$ cat src/rtl/fcu_input_buffer_if.sv
// Link/fcu-side signal bundle for one router input port buffer.
// The buffer takes the slave view; the link and fcu side together take the master view.
interface fcu_input_buffer_if #(
    parameter int FLIT_W  = 34,
    parameter int DEPTH   = 4,
    parameter int COORD_W = 3
);
    localparam int CNT_W = $clog2(DEPTH + 1);

    logic                   in_valid;
    logic [FLIT_W-1:0]      in_flit;
    logic                   credit_out;
    logic                   out_valid;
    logic [FLIT_W-1:0]      out_flit;
    logic                   out_head;
    logic [2*COORD_W-1:0]   out_dest;
    logic                   out_pop;
    logic                   pkt_active;
    logic [CNT_W-1:0]       count;
    logic                   err;

    modport slave (
        input  in_valid, in_flit, out_pop,
        output credit_out, out_valid, out_flit, out_head, out_dest,
               pkt_active, count, err
    );

    modport master (
        output in_valid, in_flit, out_pop,
        input  credit_out, out_valid, out_flit, out_head, out_dest,
               pkt_active, count, err
    );
endinterface

$ cat src/rtl/fcu_input_buffer.sv
// Credit-managed input flit FIFO with packet head/body/tail tracking for the fcu.
// Optional sticky overflow/protocol checker enabled by defining FCU_IBUF_ERR_EN.
module fcu_input_buffer #(
    parameter int FLIT_W  = 34,
    parameter int DEPTH   = 4,
    parameter int COORD_W = 3
) (
    input  logic                 clk,
    input  logic                 rst_n,
    fcu_input_buffer_if.slave    bus
);
    localparam int PTR_W  = $clog2(DEPTH);
    localparam int CNT_W  = $clog2(DEPTH + 1);
    localparam int DEST_W = 2 * COORD_W;

    typedef enum logic [1:0] {
        FT_BODY   = 2'b00,
        FT_HEAD   = 2'b01,
        FT_TAIL   = 2'b10,
        FT_SINGLE = 2'b11
    } flit_type_t;

    typedef enum logic {
        S_IDLE,
        S_BODY
    } state_t;

    logic [FLIT_W-1:0] mem [DEPTH];
    logic [PTR_W-1:0]  rd_ptr;
    logic [PTR_W-1:0]  wr_ptr;
    logic [CNT_W-1:0]  count_q;
    state_t            state_q;
    logic [DEST_W-1:0] dest_q;
    logic [FLIT_W-1:0] last_q;
    logic              credit_q;
    logic              pkt_active_q;

    logic              empty;
    logic              full;
    logic              pop;
    logic              push;
    logic [FLIT_W-1:0] front;
    flit_type_t        front_type;
    logic              front_is_head;

    // When empty, the front shows the most recently popped flit so out_flit holds its value.
    always_comb begin
        empty         = (count_q == '0);
        full          = (count_q == CNT_W'(DEPTH));
        front         = empty ? last_q : mem[rd_ptr];
        front_type    = flit_type_t'(front[FLIT_W-1 -: 2]);
        front_is_head = (front_type == FT_HEAD) || (front_type == FT_SINGLE);
        pop           = bus.out_pop && !empty;
        push          = bus.in_valid && (!full || pop);
    end

    // NOTE: the storage array has no reset; only pointers and count define which entries are live.
    always_ff @(posedge clk) begin
        if (push) begin
            mem[wr_ptr] <= bus.in_flit;
        end
    end

    // NOTE: all sequential state uses non-blocking assignments so every register sees pre-edge values.
    always_ff @(posedge clk) begin
        if (!rst_n) begin
            rd_ptr       <= '0;
            wr_ptr       <= '0;
            count_q      <= '0;
            state_q      <= S_IDLE;
            dest_q       <= '0;
            last_q       <= '0;
            credit_q     <= 1'b0;
            pkt_active_q <= 1'b0;
        end else begin
            credit_q <= pop;
            if (push) begin
                wr_ptr <= wr_ptr + PTR_W'(1);
            end
            if (pop) begin
                rd_ptr <= rd_ptr + PTR_W'(1);
                last_q <= front;
            end
            case ({push, pop})
                2'b10:   count_q <= count_q + CNT_W'(1);
                2'b01:   count_q <= count_q - CNT_W'(1);
                default: count_q <= count_q;
            endcase

            // The FSM follows the popped flit type even when that type is out of protocol.
            if (pop) begin
                case (front_type)
                    FT_HEAD: begin
                        state_q      <= S_BODY;
                        pkt_active_q <= 1'b1;
                        dest_q       <= front[DEST_W-1:0];
                    end
                    FT_SINGLE, FT_TAIL: begin
                        state_q      <= S_IDLE;
                        pkt_active_q <= 1'b0;
                    end
                    default: begin
                        state_q      <= state_q;
                        pkt_active_q <= pkt_active_q;
                    end
                endcase
            end
        end
    end

`ifdef FCU_IBUF_ERR_EN
    logic err_q;
    logic drop_err;
    logic proto_err;

    always_comb begin
        drop_err  = bus.in_valid && full && !pop;
        proto_err = pop && (((state_q == S_IDLE) && !front_is_head) ||
                            ((state_q == S_BODY) &&  front_is_head));
    end

    always_ff @(posedge clk) begin
        if (!rst_n) begin
            err_q <= 1'b0;
        end else if (drop_err || proto_err) begin
            err_q <= 1'b1;
        end
    end

    assign bus.err = err_q;
`else
    assign bus.err = 1'b0;
`endif

    assign bus.out_valid  = !empty;
    assign bus.out_flit   = front;
    assign bus.out_head   = !empty && (state_q == S_IDLE) && front_is_head;
    assign bus.out_dest   = (state_q == S_BODY) ? dest_q : front[DEST_W-1:0];
    assign bus.pkt_active = pkt_active_q;
    assign bus.count      = count_q;
    assign bus.credit_out = credit_q;
endmodule

$ cat src/flat_wrapper.sv
// flat-port wrapper written by rule: the top's interface ports become plain ports
module fcu_input_buffer_flat 
#(
    parameter int FLIT_W  = 34,
    parameter int DEPTH   = 4,
    parameter int COORD_W = 3
)
  (clk, rst_n, bus_in_valid, bus_in_flit, bus_out_pop, bus_credit_out, bus_out_valid, bus_out_flit, bus_out_head, bus_out_dest, bus_pkt_active, bus_count, bus_err);
  fcu_input_buffer_if #(.FLIT_W(FLIT_W), .DEPTH(DEPTH), .COORD_W(COORD_W)) bus_i ();
  input  logic clk;
  input  logic rst_n;
  input wire logic [$bits(bus_i.in_valid)-1:0] bus_in_valid;
  input wire logic [$bits(bus_i.in_flit)-1:0] bus_in_flit;
  input wire logic [$bits(bus_i.out_pop)-1:0] bus_out_pop;
  output wire logic [$bits(bus_i.credit_out)-1:0] bus_credit_out;
  output wire logic [$bits(bus_i.out_valid)-1:0] bus_out_valid;
  output wire logic [$bits(bus_i.out_flit)-1:0] bus_out_flit;
  output wire logic [$bits(bus_i.out_head)-1:0] bus_out_head;
  output wire logic [$bits(bus_i.out_dest)-1:0] bus_out_dest;
  output wire logic [$bits(bus_i.pkt_active)-1:0] bus_pkt_active;
  output wire logic [$bits(bus_i.count)-1:0] bus_count;
  output wire logic [$bits(bus_i.err)-1:0] bus_err;
  assign bus_i.in_valid = bus_in_valid;
  assign bus_i.in_flit = bus_in_flit;
  assign bus_i.out_pop = bus_out_pop;
  assign bus_credit_out = bus_i.credit_out;
  assign bus_out_valid = bus_i.out_valid;
  assign bus_out_flit = bus_i.out_flit;
  assign bus_out_head = bus_i.out_head;
  assign bus_out_dest = bus_i.out_dest;
  assign bus_pkt_active = bus_i.pkt_active;
  assign bus_count = bus_i.count;
  assign bus_err = bus_i.err;
  fcu_input_buffer #(.FLIT_W(FLIT_W), .DEPTH(DEPTH), .COORD_W(COORD_W)) u_core (.clk(clk), .rst_n(rst_n), .bus(bus_i));
endmodule
$ cat config.mk
export PLATFORM = ihp-sg13g2
export DESIGN_NAME = fcu_input_buffer_flat
export DESIGN_NICKNAME = d
export VERILOG_FILES = /design/src/rtl/fcu_input_buffer_if.sv /design/src/rtl/fcu_input_buffer.sv /design/src/flat_wrapper.sv
export SDC_FILE = /design/constraint.sdc
export NUM_CORES = 1
export LEC_CHECK = 0
export BUFFER_PORTS_ARGS = -buffer_cell sg13g2_buf_2
export CAP_MARGIN = 20
export CORE_ASPECT_RATIO = 0.6
export CORE_MARGIN = 25
export CORE_UTILIZATION = 55
export CTS_CLUSTER_SIZE = 8
export DETAILED_ROUTE_END_ITERATION = 8
export PLACE_DENSITY = 0.75
export SLEW_MARGIN = 20
export SYNTH_ARGS = -nofsm -noshare
export SYNTH_HDL_FRONTEND = slang
export SYNTH_SLANG_ARGS = --single-unit
export TNS_END_PERCENT = 50
$ cat constraint.sdc
create_clock -name clk -period 1.5 [get_ports clk]
set_input_delay 0.3 -clock clk [delete_from_list [all_inputs] [get_ports clk]]
set_output_delay 0.3 -clock clk [all_outputs]
set_load 0.05 [all_outputs]
$ cat ihp-sg13g2_excerpts/config.mk
# From ihp-sg13g2/config.mk (excerpt)
# A value set with ?= is a default, which the design's own settings replace.
export DONT_USE_CELLS += \
sg13g2_lgcp_1 \
sg13g2_sighold \
sg13g2_slgcp_1 \
sg13g2_dfrbp_2
export IO_PLACER_V ?= Metal2
export IO_PLACER_H ?= Metal3
export MIN_ROUTING_LAYER    ?= Metal2
export MAX_ROUTING_LAYER    ?= Metal5
$ cat ihp-sg13g2_excerpts/tech.lef
# From ihp-sg13g2/lef/sg13g2_tech.lef (excerpt)
LAYER Metal2
  TYPE ROUTING ;
  DIRECTION VERTICAL ;
  PITCH 0.48 ;
  WIDTH 0.20 ;
END Metal2
LAYER Metal3
  TYPE ROUTING ;
  DIRECTION HORIZONTAL ;
  PITCH 0.42 ;
  WIDTH 0.20 ;
END Metal3
LAYER Metal4
  TYPE ROUTING ;
  DIRECTION VERTICAL ;
  PITCH 0.48 ;
  WIDTH 0.20 ;
END Metal4
LAYER Metal5
  TYPE ROUTING ;
  DIRECTION HORIZONTAL ;
  PITCH 0.42 ;
  WIDTH 0.20 ;
END Metal5
# From ihp-sg13g2/lef/sg13g2_stdcell.lef (excerpt)
SITE CoreSite
  CLASS CORE ;
  SIZE 0.48 BY 3.78 ;
END CoreSite
$ cat ihp-sg13g2_excerpts/setRC.tcl
# From ihp-sg13g2/setRC.tcl (excerpt)
# kohm/um and pF/um, for estimates until the routed wires are extracted.
set_layer_rc -layer Metal2 -resistance 2.53519E-03 -capacitance 1.69121E-04
set_layer_rc -layer Metal3 -resistance 1.54329E-03 -capacitance 1.82832E-04
set_layer_rc -layer Metal4 -resistance 6.31424E-04 -capacitance 1.66454E-04
set_layer_rc -layer Metal5 -resistance 6.84051E-04 -capacitance 8.57431E-05
set_wire_rc -signal -resistance 2.07259E-03 -capacitance 1.73072E-04
set_wire_rc -clock -resistance 2.48603E-03 -capacitance 1.44812E-04
$ cat ihp-sg13g2_excerpts/cells.lib
/* Excerpt of the cell library that the flow read, with its values unchanged. Cells: for some kinds
   of gate, the type with the most total area after synthesis of the first run. It also covers part
   of the worst setup path after layout of the first run. Some of that path's arcs have their delay
   table, with only the index points near the path's slews and loads. Where several tables fit an
   arc's edges, the slowest sets its delay; tables that set no delay on this path are left out.
   Other cells, attributes and tables are omitted. */
/* ihp-sg13g2/lib/sg13g2_stdcell_typ_1p20V_25C.lib */
library (sg13g2_stdcell_typ_1p20V_25C) {
  delay_model : table_lookup;
  capacitive_load_unit (1,pf);
  leakage_power_unit : "1pW";
  time_unit : "1ns";
  voltage_unit : "1V";
  nom_temperature : 25;
  nom_voltage : 1.2;
  operating_conditions (sg13g2_stdcell_typ_1p20V_25C) {
    process : 1;
    temperature : 25;
    voltage : 1.2;
  }
  lu_table_template (TIMING_DELAY_7x7ds1) {
    variable_1 : input_net_transition;
    variable_2 : total_output_net_capacitance;
  }
  cell (sg13g2_a21oi_1) {
    area : 9.072;
    cell_leakage_power : 114.477;
    pin (Y) {
      direction : "output";
      function : "!((A1*A2)+B1)";
    }
    pin (A1) {
      direction : "input";
      capacitance : 0.00301392;
      rise_capacitance : 0.00298592;
      fall_capacitance : 0.00304192;
    }
    pin (A2) {
      direction : "input";
      capacitance : 0.00304949;
      rise_capacitance : 0.00309582;
      fall_capacitance : 0.00300316;
    }
    pin (B1) {
      direction : "input";
      capacitance : 0.00287829;
      rise_capacitance : 0.0029488;
      fall_capacitance : 0.00280779;
    }
  }
  cell (sg13g2_buf_1) {
    area : 7.2576;
    pin (X) {
      direction : "output";
      function : "A";
      timing () {
        related_pin : "A";
        timing_sense : positive_unate;
        timing_type : combinational;
        cell_rise (TIMING_DELAY_7x7ds1) {
          index_1 ("0.0186, 0.0966");
          index_2 ("0.001, 0.0234");
          values ( \
            "0.0497009, 0.115315", \
            "0.0829743, 0.149228" \
          );
        }
      }
    }
    pin (A) {
      direction : "input";
      capacitance : 0.00226339;
      rise_capacitance : 0.00229273;
      fall_capacitance : 0.00223405;
    }
  }
  cell (sg13g2_buf_16) {
    area : 45.36;
    pin (X) {
      direction : "output";
      function : "A";
      timing () {
        related_pin : "A";
        timing_sense : positive_unate;
        timing_type : combinational;
        cell_rise (TIMING_DELAY_7x7ds1) {
          index_1 ("0.0186, 0.0966");
          index_2 ("0.001, 0.3744, 0.624");
          values ( \
            "0.0559696, 0.129942, 0.174003", \
            "0.09361, 0.168776, 0.212744" \
          );
        }
      }
    }
    pin (A) {
      direction : "input";
      capacitance : 0.0170499;
      rise_capacitance : 0.0173358;
      fall_capacitance : 0.016764;
    }
  }
  cell (sg13g2_buf_8) {
    area : 23.5872;
    pin (X) {
      direction : "output";
      function : "A";
      timing () {
        related_pin : "A";
        timing_sense : positive_unate;
        timing_type : combinational;
        cell_rise (TIMING_DELAY_7x7ds1) {
          index_1 ("0.0186, 0.0966");
          index_2 ("0.001, 0.1872, 0.312");
          values ( \
            "0.0558704, 0.128711, 0.172578", \
            "0.0936785, 0.167695, 0.211413" \
          );
        }
        cell_fall (TIMING_DELAY_7x7ds1) {
          index_1 ("0.0186, 0.0966, 0.174");
          index_2 ("0.001, 0.1872");
          values ( \
            "0.0630408, 0.128584", \
            "0.100198, 0.166951", \
            "0.124937, 0.193854" \
          );
        }
      }
    }
    pin (A) {
      direction : "input";
      capacitance : 0.00856578;
      rise_capacitance : 0.00870885;
      fall_capacitance : 0.00842272;
    }
  }
  cell (sg13g2_dfrbpq_1) {
    area : 48.9888;
    cell_leakage_power : 510.516;
    pin (Q) {
      direction : "output";
      function : "IQ";
    }
    pin (CLK) {
      direction : "input";
      capacitance : 0.00276968;
      rise_capacitance : 0.00296935;
      fall_capacitance : 0.00253673;
    }
    pin (D) {
      direction : "input";
      capacitance : 0.00141962;
      rise_capacitance : 0.00140953;
      fall_capacitance : 0.00142972;
    }
    pin (RESET_B) {
      direction : "input";
      capacitance : 0.00508666;
      rise_capacitance : 0.00509659;
      fall_capacitance : 0.00507838;
    }
    ff (IQ,IQN) {
      clear : "RESET_B'";
      clocked_on : "CLK";
      next_state : "D";
    }
  }
  cell (sg13g2_dfrbpq_2) {
    area : 50.8032;
    pin (Q) {
      direction : "output";
      function : "IQ";
      timing () {
        related_pin : "CLK";
        timing_sense : non_unate;
        timing_type : rising_edge;
        cell_rise (TIMING_DELAY_7x7ds1) {
          index_1 ("0.0186, 0.0966");
          index_2 ("0.001, 0.0468");
          values ( \
            "0.167479, 0.239245", \
            "0.205028, 0.276785" \
          );
        }
      }
    }
    pin (CLK) {
      direction : "input";
      capacitance : 0.00277906;
      rise_capacitance : 0.00297907;
      fall_capacitance : 0.00254571;
    }
    pin (D) {
      direction : "input";
      capacitance : 0.00142328;
      rise_capacitance : 0.00141333;
      fall_capacitance : 0.00143324;
    }
    pin (RESET_B) {
      direction : "input";
      capacitance : 0.00513072;
      rise_capacitance : 0.00514108;
      fall_capacitance : 0.00512209;
    }
    ff (IQ,IQN) {
      clear : "RESET_B'";
      clocked_on : "CLK";
      next_state : "D";
    }
  }
  cell (sg13g2_mux2_1) {
    area : 18.144;
    cell_leakage_power : 246.339;
    pin (X) {
      direction : "output";
      function : "(!S*A0)+(S*A1)";
    }
    pin (A0) {
      direction : "input";
      capacitance : 0.00278055;
      rise_capacitance : 0.00282301;
      fall_capacitance : 0.00273808;
    }
    pin (A1) {
      direction : "input";
      capacitance : 0.00288461;
      rise_capacitance : 0.0029269;
      fall_capacitance : 0.00284232;
    }
    pin (S) {
      direction : "input";
      capacitance : 0.00505031;
      rise_capacitance : 0.00509659;
      fall_capacitance : 0.00500403;
    }
  }
  cell (sg13g2_mux2_2) {
    area : 19.9584;
    pin (X) {
      direction : "output";
      function : "(!S*A0)+(S*A1)";
      timing () {
        related_pin : "A1";
        timing_sense : positive_unate;
        timing_type : combinational;
        cell_fall (TIMING_DELAY_7x7ds1) {
          index_1 ("0.0186, 0.0966");
          index_2 ("0.001, 0.0468");
          values ( \
            "0.117097, 0.20561", \
            "0.1503, 0.239162" \
          );
        }
      }
    }
    pin (A0) {
      direction : "input";
      capacitance : 0.00277208;
      rise_capacitance : 0.00281155;
      fall_capacitance : 0.0027326;
    }
    pin (A1) {
      direction : "input";
      capacitance : 0.00287527;
      rise_capacitance : 0.00291488;
      fall_capacitance : 0.00283566;
    }
    pin (S) {
      direction : "input";
      capacitance : 0.00504218;
      rise_capacitance : 0.0050886;
      fall_capacitance : 0.00499575;
    }
  }
  cell (sg13g2_mux4_1) {
    area : 38.1024;
    pin (X) {
      direction : "output";
      function : "(A0*(!S0*!S1))+(A1*(S0*!S1))+(A2*(!S0*S1))+(A3*(S0*S1))";
      timing () {
        related_pin : "S0";
        timing_sense : negative_unate;
        timing_type : combinational;
        when : "(A2 * !A3 * S1)";
        cell_fall (TIMING_DELAY_7x7ds1) {
          index_1 ("0.0186, 0.0966");
          index_2 ("0.001, 0.0234");
          values ( \
            "0.194835, 0.275779", \
            "0.234428, 0.315231" \
          );
        }
      }
    }
    pin (A0) {
      direction : "input";
      capacitance : 0.0027824;
      rise_capacitance : 0.00282588;
      fall_capacitance : 0.00273892;
    }
    pin (A1) {
      direction : "input";
      capacitance : 0.00275974;
      rise_capacitance : 0.00280055;
      fall_capacitance : 0.00271894;
    }
    pin (A2) {
      direction : "input";
      capacitance : 0.00278105;
      rise_capacitance : 0.0028228;
      fall_capacitance : 0.0027393;
    }
    pin (A3) {
      direction : "input";
      capacitance : 0.00284281;
      rise_capacitance : 0.00288339;
      fall_capacitance : 0.00280222;
    }
    pin (S0) {
      direction : "input";
      capacitance : 0.00824878;
      rise_capacitance : 0.00983066;
      fall_capacitance : 0.0066669;
    }
    pin (S1) {
      direction : "input";
      capacitance : 0.00501805;
      rise_capacitance : 0.0050733;
      fall_capacitance : 0.0049628;
    }
  }
  cell (sg13g2_nand2_1) {
    area : 7.2576;
    cell_leakage_power : 81.2456;
    pin (Y) {
      direction : "output";
      function : "!(A*B)";
    }
    pin (A) {
      direction : "input";
      capacitance : 0.00288593;
      rise_capacitance : 0.00292764;
      fall_capacitance : 0.00284422;
    }
    pin (B) {
      direction : "input";
      capacitance : 0.00297812;
      rise_capacitance : 0.00309603;
      fall_capacitance : 0.0028602;
    }
  }
}
-- The excerpt's cells in the synthesized netlist of the first run
- instances and area (cell type ; number ; total area (um^2)):
    dfrbpq_1 ; 187 ; 9160.9
    mux2_1 ; 183 ; 3320.4
    mux4_1 ; 34 ; 1295.5
    nand2_1 ; 70 ; 508.0
    a21oi_1 ; 39 ; 353.8
    buf_8 ; 14 ; 330.2
    buf_1 ; 7 ; 50.8
    buf_16 ; 1 ; 45.4
    types not in the excerpt (21) ; 82 ; 805.6
    all cells ; 617 ; 15870.6

-- Slew, load and delay along the final worst setup path of the first run
Extracted parasitics: loads include the wires, and delays are computed at the effective capacitance, not at the whole load.
- path kind: reg2out
- launch clock arrival: 0.3646 ns
- arcs (cell type ; timing arc ; transitions ; input wire delay (ns) ; input transition (ns) ; output load (pF) ; arc delay (ns)):
    dfrbpq_2 ; CLK to Q ; rise to rise ; 0.0000 ; 0.0267 ; 0.0297 ; 0.2163
    buf_1 ; A to X ; rise to rise ; 0.0001 ; 0.0713 ; 0.0099 ; 0.0984
    buf_8 ; A to X ; rise to rise ; 0.0001 ; 0.0501 ; 0.0807 ; 0.1011
    buf_16 ; A to X ; rise to rise ; 0.0031 ; 0.0530 ; 0.0724 ; 0.0864
    mux4_1 ; S0 to X ; rise to fall ; 0.0008 ; 0.0322 ; 0.0126 ; 0.2436
    mux2_2 ; A1 to X ; fall to fall ; 0.0002 ; 0.0672 ; 0.0136 ; 0.1621
    buf_8 ; A to X ; fall to fall ; 0.0003 ; 0.0511 ; 0.0526 ; 0.0964
- arrival time: 1.3742 ns
- data required time: 1.2000 ns
- setup slack: -0.1742 ns

==> results of run 1 <==
-- state kept, by name, indices dropped and copies added (netlist names), named ones only --
signal and cells:
u_core.bus.pkt_active 1, u_core.rd_ptr 2, u_core.bus.credit_out 1, u_core.mem 136, u_core.bus.count 3, u_core.last_q 34
u_core.wr_ptr 2, u_core.dest_q 6
-- worst min path at each step --
stage                                                end  cells past startpoint                           start
after detailed placement  u_core.last_q[13]$_SDFFE_PN0P_                      2  u_core.last_q[13]$_SDFFE_PN0P_
after global placement    u_core.last_q[21]$_SDFFE_PN0P_                      2  u_core.last_q[21]$_SDFFE_PN0P_
after floorplan           u_core.last_q[16]$_SDFFE_PN0P_                      2  u_core.last_q[16]$_SDFFE_PN0P_
after global routing         u_core.mem[2][18]$_DFFE_PP_                      2                 bus_in_flit[18]
after CTS                    u_core.mem[2][18]$_DFFE_PP_                      2                 bus_in_flit[18]
final                        u_core.mem[2][18]$_DFFE_PP_                      2                 bus_in_flit[18]
-- cell families after synthesis --
kind of cell | after synthesis | synth area share
compound gates | 46 | 0.0276
xor+xnor | 4 | 0.00366
buf+inv | 53 | 0.0453
flops | 187 | 0.577
mux | 217 | 0.291
other cells | 2 | 0.000915
simple gates | 108 | 0.0545
-- worst max-delay path: cells and delay by family, from the launching register on --
| family | cells | cell delay, ps |
|---|---|---|
| buffers and inverters | 4 | 390 |
| flip-flops | 1 | 220 |
| multiplexers | 2 | 400 |
-- routing by layer --
| metal | vias up | wire length, um | track usage |
|---|---|---|---|
| Metal5 | - | 0 | 0 |
| Metal4 | 0 | 524 | 0.000879 |
| Metal3 | 95 | 13200 | 0.133 |
| Metal2 | 2652 | 16200 | 0.198 |
| Metal1 | 2966 | - | - |
-- power breakdown --
| part | switching [mW] | internal (mW) | total (mW) |
|---|---|---|---|
| registers | 0.421 | 8.29 | 8.71 |
| logic | 1.03 | 1.41 | 2.44 |
| clock network | 1.57 | 3.18 | 4.75 |
| total | 3.02 | 12.9 | 15.9 |
-- area by class of cell --
| type | count | area, um^2 | area share |
|---|---|---|---|
| tie cells | 188 | 1360 | 0.0660 |
| multi-input cells | 375 | 6010 | 0.291 |
| inverters | 6 | 32.7 | 0.00158 |
| clock inverters | 5 | 27.2 | 0.00132 |
| clock buffers | 50 | 1510 | 0.0731 |
| flip-flops and latches | 187 | 9170 | 0.443 |
| repair buffers | 189 | 2560 | 0.124 |
-- timing repair --
item	4_1_cts	5_1_grt
gates resized for setup	70	32
setup buffers	28	12
endpoints found under the setup margin	42	54
pin swaps	1	0
-- stage by stage --
stage	cell area, um^2	worst slack (ps)	total power [mW]
after floorplan	17300	7.05	10.2
after global placement	18100	99.2	10.7
after detailed placement	18100	82.6	10.8
after CTS	20400	-188	15.8
after global routing	20700	-245	16.4
final	20700	-174	15.9
-- layout by cell type (no fill, tap or decap), types with 2 or more instances in the layout --
master and count:
a21oi_1 39, nor2b_1 3, nor2_1 7, or3_1 2, buf_2 72, buf_8 71
a221oi_1 2, xor2_1 2, nor3_1 2, tiehi 187, buf_16 23, inv_1 11
nand2_1 70, xnor2_1 2, mux2_2 20, buf_1 50, o21ai_1 3, mux2_1 163
dfrbpq_1 182, dfrbpq_2 5, and2_1 14, nand3_1 4, buf_4 23, mux4_1 34
==> qor.yml, run 1 <==
rsz0062_at_grt: "yes"
maxSlewHeadroom: 0.894
fillers: 1075
slew_viol_final: 0
netlist.area_leader.share: 0.577
vias_per_cell: 5.71
diodes: 0
syn_inst: 617
layout.cells.non_filler: 1000
cp-start-kind: "flop"
postCtsHoldBufs: 0
reg2reg_to: "u_core.dest_q[1]$_SDFFE_PN0P_"
post-route-worst-setup-slack_ps: -174
fp.coreArea_um2: 28100
clk-insertion-delay-late_ps: 370
violations: "fanout limit, setup timing"
cp_data_required_time_ps: 1200
hpwl_mm: 21.8
fin_skew_ps: 10.5
path_clk_slew_ps: 30
fin_crit_sh: 1.12
holdWs_ps: 142
cts_htree_levels: 5
port_buffers: 84
pin_count: 86
post_synth_num_cell_types: 29
wl_mm: 29.9
via_count: 5713
dieArea_um2: 48900
grt_usage: 0.0812
crit_slowest_cell: "mux4_1"
final_nets: 1034
drv_cap: 0
drt_first_pass_iters: 4
drcViolationCount: 0
hold_violations: 0
row_count: 34
r2r_slack_ps: 60
wl_per_cell_um: 29.9
grt_pass1_wl_mm: 46.3
crit_top_cell: "buf_8"
worstSetupEndpointType: "output port"
gp_congestion: 0.490
arrival_ps: 1370
cts_tree: "built"
nWellTaps: 0
synth_common_cells: "dfrbpq_1, mux2_1, nand2_1"
status: "finished with violations"
setup_viol_count_final: 41
worstPathMaxFanout: 6
path_cells: "buf_1 -> buf_8 -> buf_16 -> mux4_1 -> mux2_2 -> buf_8"
vdd.ir_drop.worst_mv: 9.07
dp_cells: 906
synth-seq-cells: 187
drive_above_1_share: 0.218
synthesis.area_um2: 15900
antenna_left: 0
avgSynthCellArea_um2: 25.7
clock.fmax_ghz: 0.597
reg2reg_depth: 8
leakage_nw: 655
utilization: 0.737
cts.sinks: 187
finalCriticalPeriod_ps: 1670
area_growth_pct: 30.3
ys_seq_area_frac: 0.577
overflow: 0
floorplan.die.height_um: 182
fanout_violations: 1
grt_start_max_net_pins: 17
max_stage_delay_ps: 240
cts-root-buf: "buf_8"
clockBufferDepth: 3
yosysWarnings: 1
synthTopCellsByArea: "dfrbpq_1, mux2_1, mux4_1"
crit_path_end: "bus_out_flit[18]"
hold_class: "in -> reg"
ys.flop_type: "dfrbpq_1"
tightest_slew_ps: 267
synth_most_common_cell: "dfrbpq_1"
worstSetupPathType: "reg -> out"
power_density_nw_per_um2: 769
antenna_found_initial: 0
yosys.area.top_type: "dfrbpq_1"
grt_pass1_vias: 6351
drt_iter0_drc: 248
fin_tns_setup_ps: -5130
initial_core_util: 0.565
die_w_um: 269
cts_inserted_buffers: 49
Note: power is estimated with default switching activity, not from simulation.
==> run 2: changes to the inputs <==
--- a/config.mk
+++ b/config.mk
@@ -5,14 +5,17 @@
 export SDC_FILE = /design/constraint.sdc
 export NUM_CORES = 1
 export LEC_CHECK = 0
+export ABC_CLOCK_PERIOD_IN_PS = 1500
 export BUFFER_PORTS_ARGS = -buffer_cell sg13g2_buf_2
 export CAP_MARGIN = 20
 export CORE_ASPECT_RATIO = 0.6
 export CORE_MARGIN = 25
 export CORE_UTILIZATION = 55
+export CTS_BUF_LIST = sg13g2_buf_4 sg13g2_buf_8
 export CTS_CLUSTER_SIZE = 8
 export DETAILED_ROUTE_END_ITERATION = 8
 export PLACE_DENSITY = 0.75
+export SKIP_CTS_REPAIR_TIMING = 1
 export SLEW_MARGIN = 20
 export SYNTH_ARGS = -nofsm -noshare
 export SYNTH_HDL_FRONTEND = slang
==> run 2 against run 1 <==
  * The run still ends with fanout limit, setup timing unresolved
  * Count of clock-buffer cells in the layout decreased by 1
  * Clock power decreased by 19%
  * First-iteration DRC count decreased by 0.81%
  * Non-clock buffer count increased by 4
  * Core utilization decreased by 1.9 points
  * Fmax decreased by 1.2%
  * Wire length decreased by 1.5%
  * Clock skew decreased by 2.7 ps
  * Hold slack improved by 67 ps
  * Combinational power decreased by 3%
  * Critical path type is now reg -> reg
  * Highest routed layer is now Metal5
==> qor.yml, run 2 (same netlist as run 1, synthesis figures left out) <==
status: "finished with violations"
violations: "fanout limit, setup timing"
cts_htree_levels: 5  # unchanged
vdd.ir_drop.worst_mv: 8.45  # -6.8%
cts.sinks: 187  # unchanged
arrival_ps: 1880  # +510 ps
fin_crit_sh: 1.13  # +0.0141
path_cells: "buf_8 -> mux4_1 -> buf_1 -> buf_1 -> buf_1 -> buf_1 -> buf_1 -> buf_1 -> buf_1 -> buf_1 -> buf_1 -> buf_1 -> buf_2 -> and2_1 -> mux2_1"
maxSlewHeadroom: 0.892  # -0.00121
cts_inserted_buffers: 49  # unchanged
reg2reg_depth: 15  # +7
vias_per_cell: 5.66  # -0.92%
worstSetupPathType: "reg -> reg"
grt_pass1_vias: 6155  # -3.1%
drive_above_1_share: 0.206  # -0.0118
gp_congestion: 0.490  # unchanged
floorplan.die.height_um: 182  # unchanged
dp_slack_ps: 82.6  # unchanged
fillers: 1128  # +4.9%
finalCriticalPeriod_ps: 1700  # +21.2 ps
fanout_violations: 1  # unchanged
tightest_slew_ps: 270  # +3.04 ps
regMostFlops: "u_core.mem"
largest_reg_flops: 136  # unchanged
drcViolationCount: 0  # unchanged
die_w_um: 269  # unchanged
seq_area_um2: 9170  # about the same
fp.coreArea_um2: 28100  # unchanged
layout_common_cells: "tiehi, dfrbpq_1, mux2_1"
drv_cap: 0  # unchanged
rsz0062_at_grt: "yes"
layout_commonest_cell: "tiehi"
dieArea_um2: 48900  # unchanged
wl_metal2_mm: 15.9  # -1.6%
fin_tns_setup_ps: -3050  # +2080 ps
power.total_mw: 14.9  # -6.2%
clk-insertion-delay-late_ps: 310  # -60 ps
routed-wl-metal4_um: 539  # +2.9%
drt_first_pass_iters: 6  # +2
hold_class: "in -> reg"
wl_mm: 29.5  # -1.5%
top_regs: "u_core.mem: 136 flops, u_core.last_q: 34 flops, u_core.dest_q: 6 flops"
diodes: 0  # unchanged
post-route-worst-setup-slack_ps: -195  # -21.2 ps
initial_core_util: 0.565  # unchanged
worstPathMaxFanout: 5  # -1
overflow: 0  # unchanged
cp-start-kind: "flop"
critical_path_buf_inv_count: 12  # +8
cp_data_required_time_ps: 1690  # +490 ps
drt_iter0_drc: 246  # -0.81%
hpwl_mm: 21.8  # unchanged
grt_start_max_net_pins: 17  # unchanged
power_density_nw_per_um2: 740  # -3.8%
whs_path_depth: 2  # unchanged
slew_viol_final: 0  # unchanged
setup_viol_count_final: 39  # -4.9%
crit_top_cell: "buf_1"
cts-root-buf: "buf_8"
path_clk_slew_ps: 30  # about the same
wl_metal3_mm: 13.0  # -1.6%
crit_family: "buffers and inverters"
via_count: 5683  # -0.53%
nWellTaps: 0  # unchanged
max_stage_delay_ps: 290  # +50 ps
wl_per_cell_um: 29.3  # -1.9%
cts_tree: "built"
clockBufferDepth: 3  # unchanged
dp_cells: 906  # unchanged
antenna_found_initial: 0  # unchanged
hold_violations: 0  # unchanged
clock.fmax_ghz: 0.590  # -1.2%
antenna_left: 0  # unchanged
port_buffers: 84  # unchanged
leakage_nw: 667  # +1.9%
holdWs_ps: 209  # +66.9 ps
row_count: 34  # unchanged
area_growth_pct: 27.0
worstSetupEndpointType: "flop"
multi_input_area_um2: 6010  # unchanged
grt_usage: 0.0785  # -0.00264
final_nets: 1038  # +0.39%
pin_count: 86  # unchanged
crit_slowest_cell: "mux4_1"
grt_pass1_wl_mm: 44.7  # -3.4%
fin_skew_ps: 7.82  # -2.65 ps
cp.depth: 15  # +9
layout.cells.non_filler: 1004  # +0.40%
==> run 2: cell count changes in the layout (fill, tap and decap cells not counted) <==
cell | previous run | this run
buf_1 | 50 | 63
buf_16 | 23 | 4
buf_8 | 71 | 78
inv_1 | 11 | 12
buf_4 | 23 | 33
dfrbpq_1 | 182 | 183
buf_2 | 72 | 64
dfrbpq_2 | 5 | 4
==> run 2: layer usage <==
layer   vias to the layer above  GRT usage  part of all wire
Metal1                     2970          -                 -
Metal4                        4   0.000528             0.018
Metal3                       98      0.129              0.44
Metal5                        -          0           0.00044
Metal2                     2611      0.192              0.54
==> run 2: cell type report <==
cell class,count,share of cell area
Inverter,6,0.00162
Multi-Input combinational cell,375,0.298
Sequential cell,187,0.455
Tie cell,188,0.0677
Timing Repair Buffer,193,0.118
Clock buffer,49,0.0574
Clock inverter,6,0.00162
==> run 2: stage by stage <==
step                cell area, um^2   util
global placement              18100  0.644
global route                  20200  0.718
floorplan                     17300      -
detailed placement            18100  0.644
CTS                           19300  0.687
finish                        20200  0.718
==> run 2: final timing paths <==
path	startpoint	endpoint	slack, ps
worst max-delay path	flop	u_core.dest_q[2]$_SDFFE_PN0P_	-200
worst min-delay path	bus_in_flit[31]	u_core.mem[3][31]$_DFFE_PP_	210
worst max register to register	flop	u_core.dest_q[2]$_SDFFE_PN0P_	-200
worst min register to register	u_core.last_q[20]$_SDFFE_PN0P_	u_core.last_q[20]$_SDFFE_PN0P_	300
==> run 2: where the power goes <==
part | internal (mW) | total [mW] | switching [mW]
Clock | 2.40 | 3.83 | 1.43
Combinational | 1.35 | 2.36 | 1.01
Sequential | 8.29 | 8.72 | 0.427
Total | 12.0 | 14.9 | 2.87
==> run 2: worst reg2reg max path: stages (launching register included) <==
cell and delay (ps):
dfrbpq_2 230, buf_8 110, mux4_1 290, buf_1 110, buf_1 70, buf_1 70, buf_1 60, buf_1 70
buf_1 70, buf_1 70, buf_1 70, buf_1 60, buf_1 60, buf_2 70, and2_1 70, mux2_1 110
==> run 3: changes to the inputs <==
--- a/config.mk
+++ b/config.mk
@@ -5,7 +5,7 @@
 export SDC_FILE = /design/constraint.sdc
 export NUM_CORES = 1
 export LEC_CHECK = 0
-export ABC_CLOCK_PERIOD_IN_PS = 1500
+export ABC_CLOCK_PERIOD_IN_PS = 2000
 export BUFFER_PORTS_ARGS = -buffer_cell sg13g2_buf_2
 export CAP_MARGIN = 20
 export CORE_ASPECT_RATIO = 0.6
==> constraint.sdc (replaced) <==
create_clock -name clk -period 2 [get_ports clk]
set_input_delay 0.4 -clock clk [delete_from_list [all_inputs] [get_ports clk]]
set_output_delay 0.4 -clock clk [all_outputs]
set_load 0.05 [all_outputs]
==> run 3 against run 2 <==
  * The run ends with fanout limit unresolved
  * Final area shrank 5.4%
  * Combinational power shrank 36%
  * Clock skew is essentially flat
  * Critical endpoint is now bus_out_flit[14]
  * Highest routed layer unchanged
==> qor.yml, run 3 (same netlist as run 1, synthesis figures left out) <==
status: "finished with violations"
violations: "fanout limit"
cp-start-kind: "flop"
hold_violations: 0  # unchanged
grt_start_max_net_pins: 17  # unchanged
wl_mm: 28.3  # -4.0%
cts_tree: "built"
worstSetupPathType: "reg -> out"
clock_power_share: 0.264  # +0.007
whs_path_depth: 2  # unchanged
leakage_nw: 695  # +4.2%
cts.sinks: 187  # unchanged
port_buffers: 84  # unchanged
clockBufferDepth: 3  # unchanged
antenna_found_initial: 0  # unchanged
drt_first_pass_iters: 4  # -2
floorplan.die.height_um: 182  # unchanged
top_usage_layer: "Metal2"
holdWs_ps: 297  # +88.1 ps
wl_per_cell_um: 29.4  # +0.17%
final_nets: 997  # -3.9%
power.total_mw: 10.9  # -27%
drv_cap: 0  # unchanged
path_cells: "buf_1 -> buf_2 -> mux4_1 -> mux2_1 -> buf_2"
regMostFlops: "u_core.mem"
top_regs: "u_core.mem: 136 flops, u_core.last_q: 34 flops, u_core.dest_q: 6 flops"
fin_crit_sh: 0.945
antenna_left: 0  # unchanged
seq_power_share: 0.598  # +0.013
worstSetupEndpointType: "output port"
post-route-worst-setup-slack_ps: 110  # +306 ps
dp_cells: 908  # +0.22%
max_stage_delay_ps: 280  # about the same
grtUsagemetal2: 0.183  # -0.00888
cts_inserted_buffers: 49  # unchanged
vdd.ir_drop.worst_mv: 7.44  # -12%
layout.cells.non_filler: 962  # -4.2%
path_clk_slew_ps: 30  # about the same
layout_common_cells: "tiehi, dfrbpq_1, mux2_1"
setup_viol_count_final: 0  # -100%
power_density_nw_per_um2: 573  # -23%
cp_data_required_time_ps: 1600  # -90 ps
pwr-share-comb: 0.138  # -0.020
finalCriticalPeriod_ps: 1890
rsz0062_at_grt: "yes"
cts_htree_levels: 5  # unchanged
p_sw_mw: 2.10  # -27%
reg2reg_depth: 6  # -9
slew_viol_final: 0  # unchanged
crit_slowest_cell: "mux4_1"
area_growth_pct: 20.2
reg2reg_to: "u_core.mem[2][26]$_DFFE_PP_"
overflow: 0  # unchanged
layout_commonest_cell: "tiehi"
gp_congestion: 0.499  # +1.7%
fin_skew_ps: 7.91  # +0.0966 ps
clk-insertion-delay-late_ps: 310  # about the same
largest_reg_flops: 136  # unchanged
clock.fmax_ghz: 0.529
hp-start: "u_core.last_q[12]$_SDFFE_PN0P_"
diodes: 0  # unchanged
via_count: 5516  # -2.9%
hpwl_mm: 21.8  # -0.16%
drcViolationCount: 0  # unchanged
fanout_violations: 1  # unchanged
nWellTaps: 0  # unchanged
pin_count: 86  # unchanged
p_int_mw: 8.82  # -27%
hold_class: "reg -> reg"
row_count: 34  # unchanged
dieArea_um2: 48900  # unchanged
place_area_um2: 17900  # -1.2%
grtUsagemetal3: 0.128  # -0.000139
r2r_slack_ps: 410  # +610 ps
drive_above_1_share: 0.166  # -0.0399
worstPathMaxFanout: 7  # +2
arrival_ps: 1490  # -390 ps
fin_area_um2: 19100  # -5.4%
swShare: 0.192  # -0.000197
utilization: 0.679  # -0.0385
tightest_slew_ps: 306  # +36.4 ps
hold-path-endpoint: "u_core.last_q[12]$_SDFFE_PN0P_"
fillers: 1241  # +10%
crit_top_cell: "buf_2"
vias_per_cell: 5.73  # +1.3%
fin_tns_setup_ps: 0  # +3050 ps
grt_pass1_vias: 6152  # -0.049%
maxSlewHeadroom: 0.878  # -0.0145
dp_slack_ps: 294  # +211 ps
initial_core_util: 0.565  # unchanged
drt_iter0_drc: 244  # -0.81%
grt_usage: 0.0767  # -0.00189
r2r_start: "u_core.bus.count[1]$_SDFFE_PN0P_"
cts-root-buf: "buf_8"
die_w_um: 269  # unchanged
grt_pass1_wl_mm: 43.9  # -2.0%
metal4_usage: 0.00106  # +0.000528
fp.coreArea_um2: 28100  # unchanged
run 3: changes by cell type in the layout (fill, tap and decap cells not counted), sizes merged:
cell,delta
buf,-41
inv,-1
run 3: worst max-delay path by stage:
| stage | from | depth (start not counted) | to |
|---|---|---|---|
| finish | flop | 5 | bus_out_flit[14] |
| global route | u_core.bus.count[2]$_SDFFE_PN0P_ | 5 | bus_out_flit[28] |
| CTS | u_core.bus.count[2]$_SDFFE_PN0P_ | 5 | bus_out_flit[28] |
| detailed placement | bus_out_pop | 6 | u_core.mem[2][8]$_DFFE_PP_ |
| global placement | bus_out_pop | 6 | u_core.mem[2][6]$_DFFE_PP_ |
| floorplan | u_core.bus.count[1]$_SDFFE_PN0P_ | 6 | bus_out_dest[0] |
run 3: critical path: cells and delay by family, from the launching register on:
family,cells,cell delay (ps)
DFF,1,260
muxes,2,410
buffers and inverters,3,520
run 3: area by class of cell:
cell class	instances	area, um^2	area share
flip-flops and latches	187	9160	0.480
multi-input cells	375	5980	0.314
tie cells	188	1360	0.0716
repair buffers	152	1350	0.0707
clock buffers	49	1160	0.0606
inverters	6	32.7	0.00171
clock inverters	5	27.2	0.00143
run 3: power by group through the flow:
stage               combinational [mW]  sequential [mW]  clock (mW)
floorplan                         1.20             6.44           0
global placement                  1.45             6.55           0
detailed placement                1.50             6.59           0
CTS                               1.51             6.54        2.89
global route                      1.63             6.61        3.06
finish                            1.51             6.54        2.88
run 3: layer usage:
metal	share of wire	wire length, um	vias to the layer above
Metal3	0.46	12900	84
Metal2	0.53	15100	2538
Metal4	0.011	312	7
Metal5	0.00035	10	-
Metal1	-	-	2887
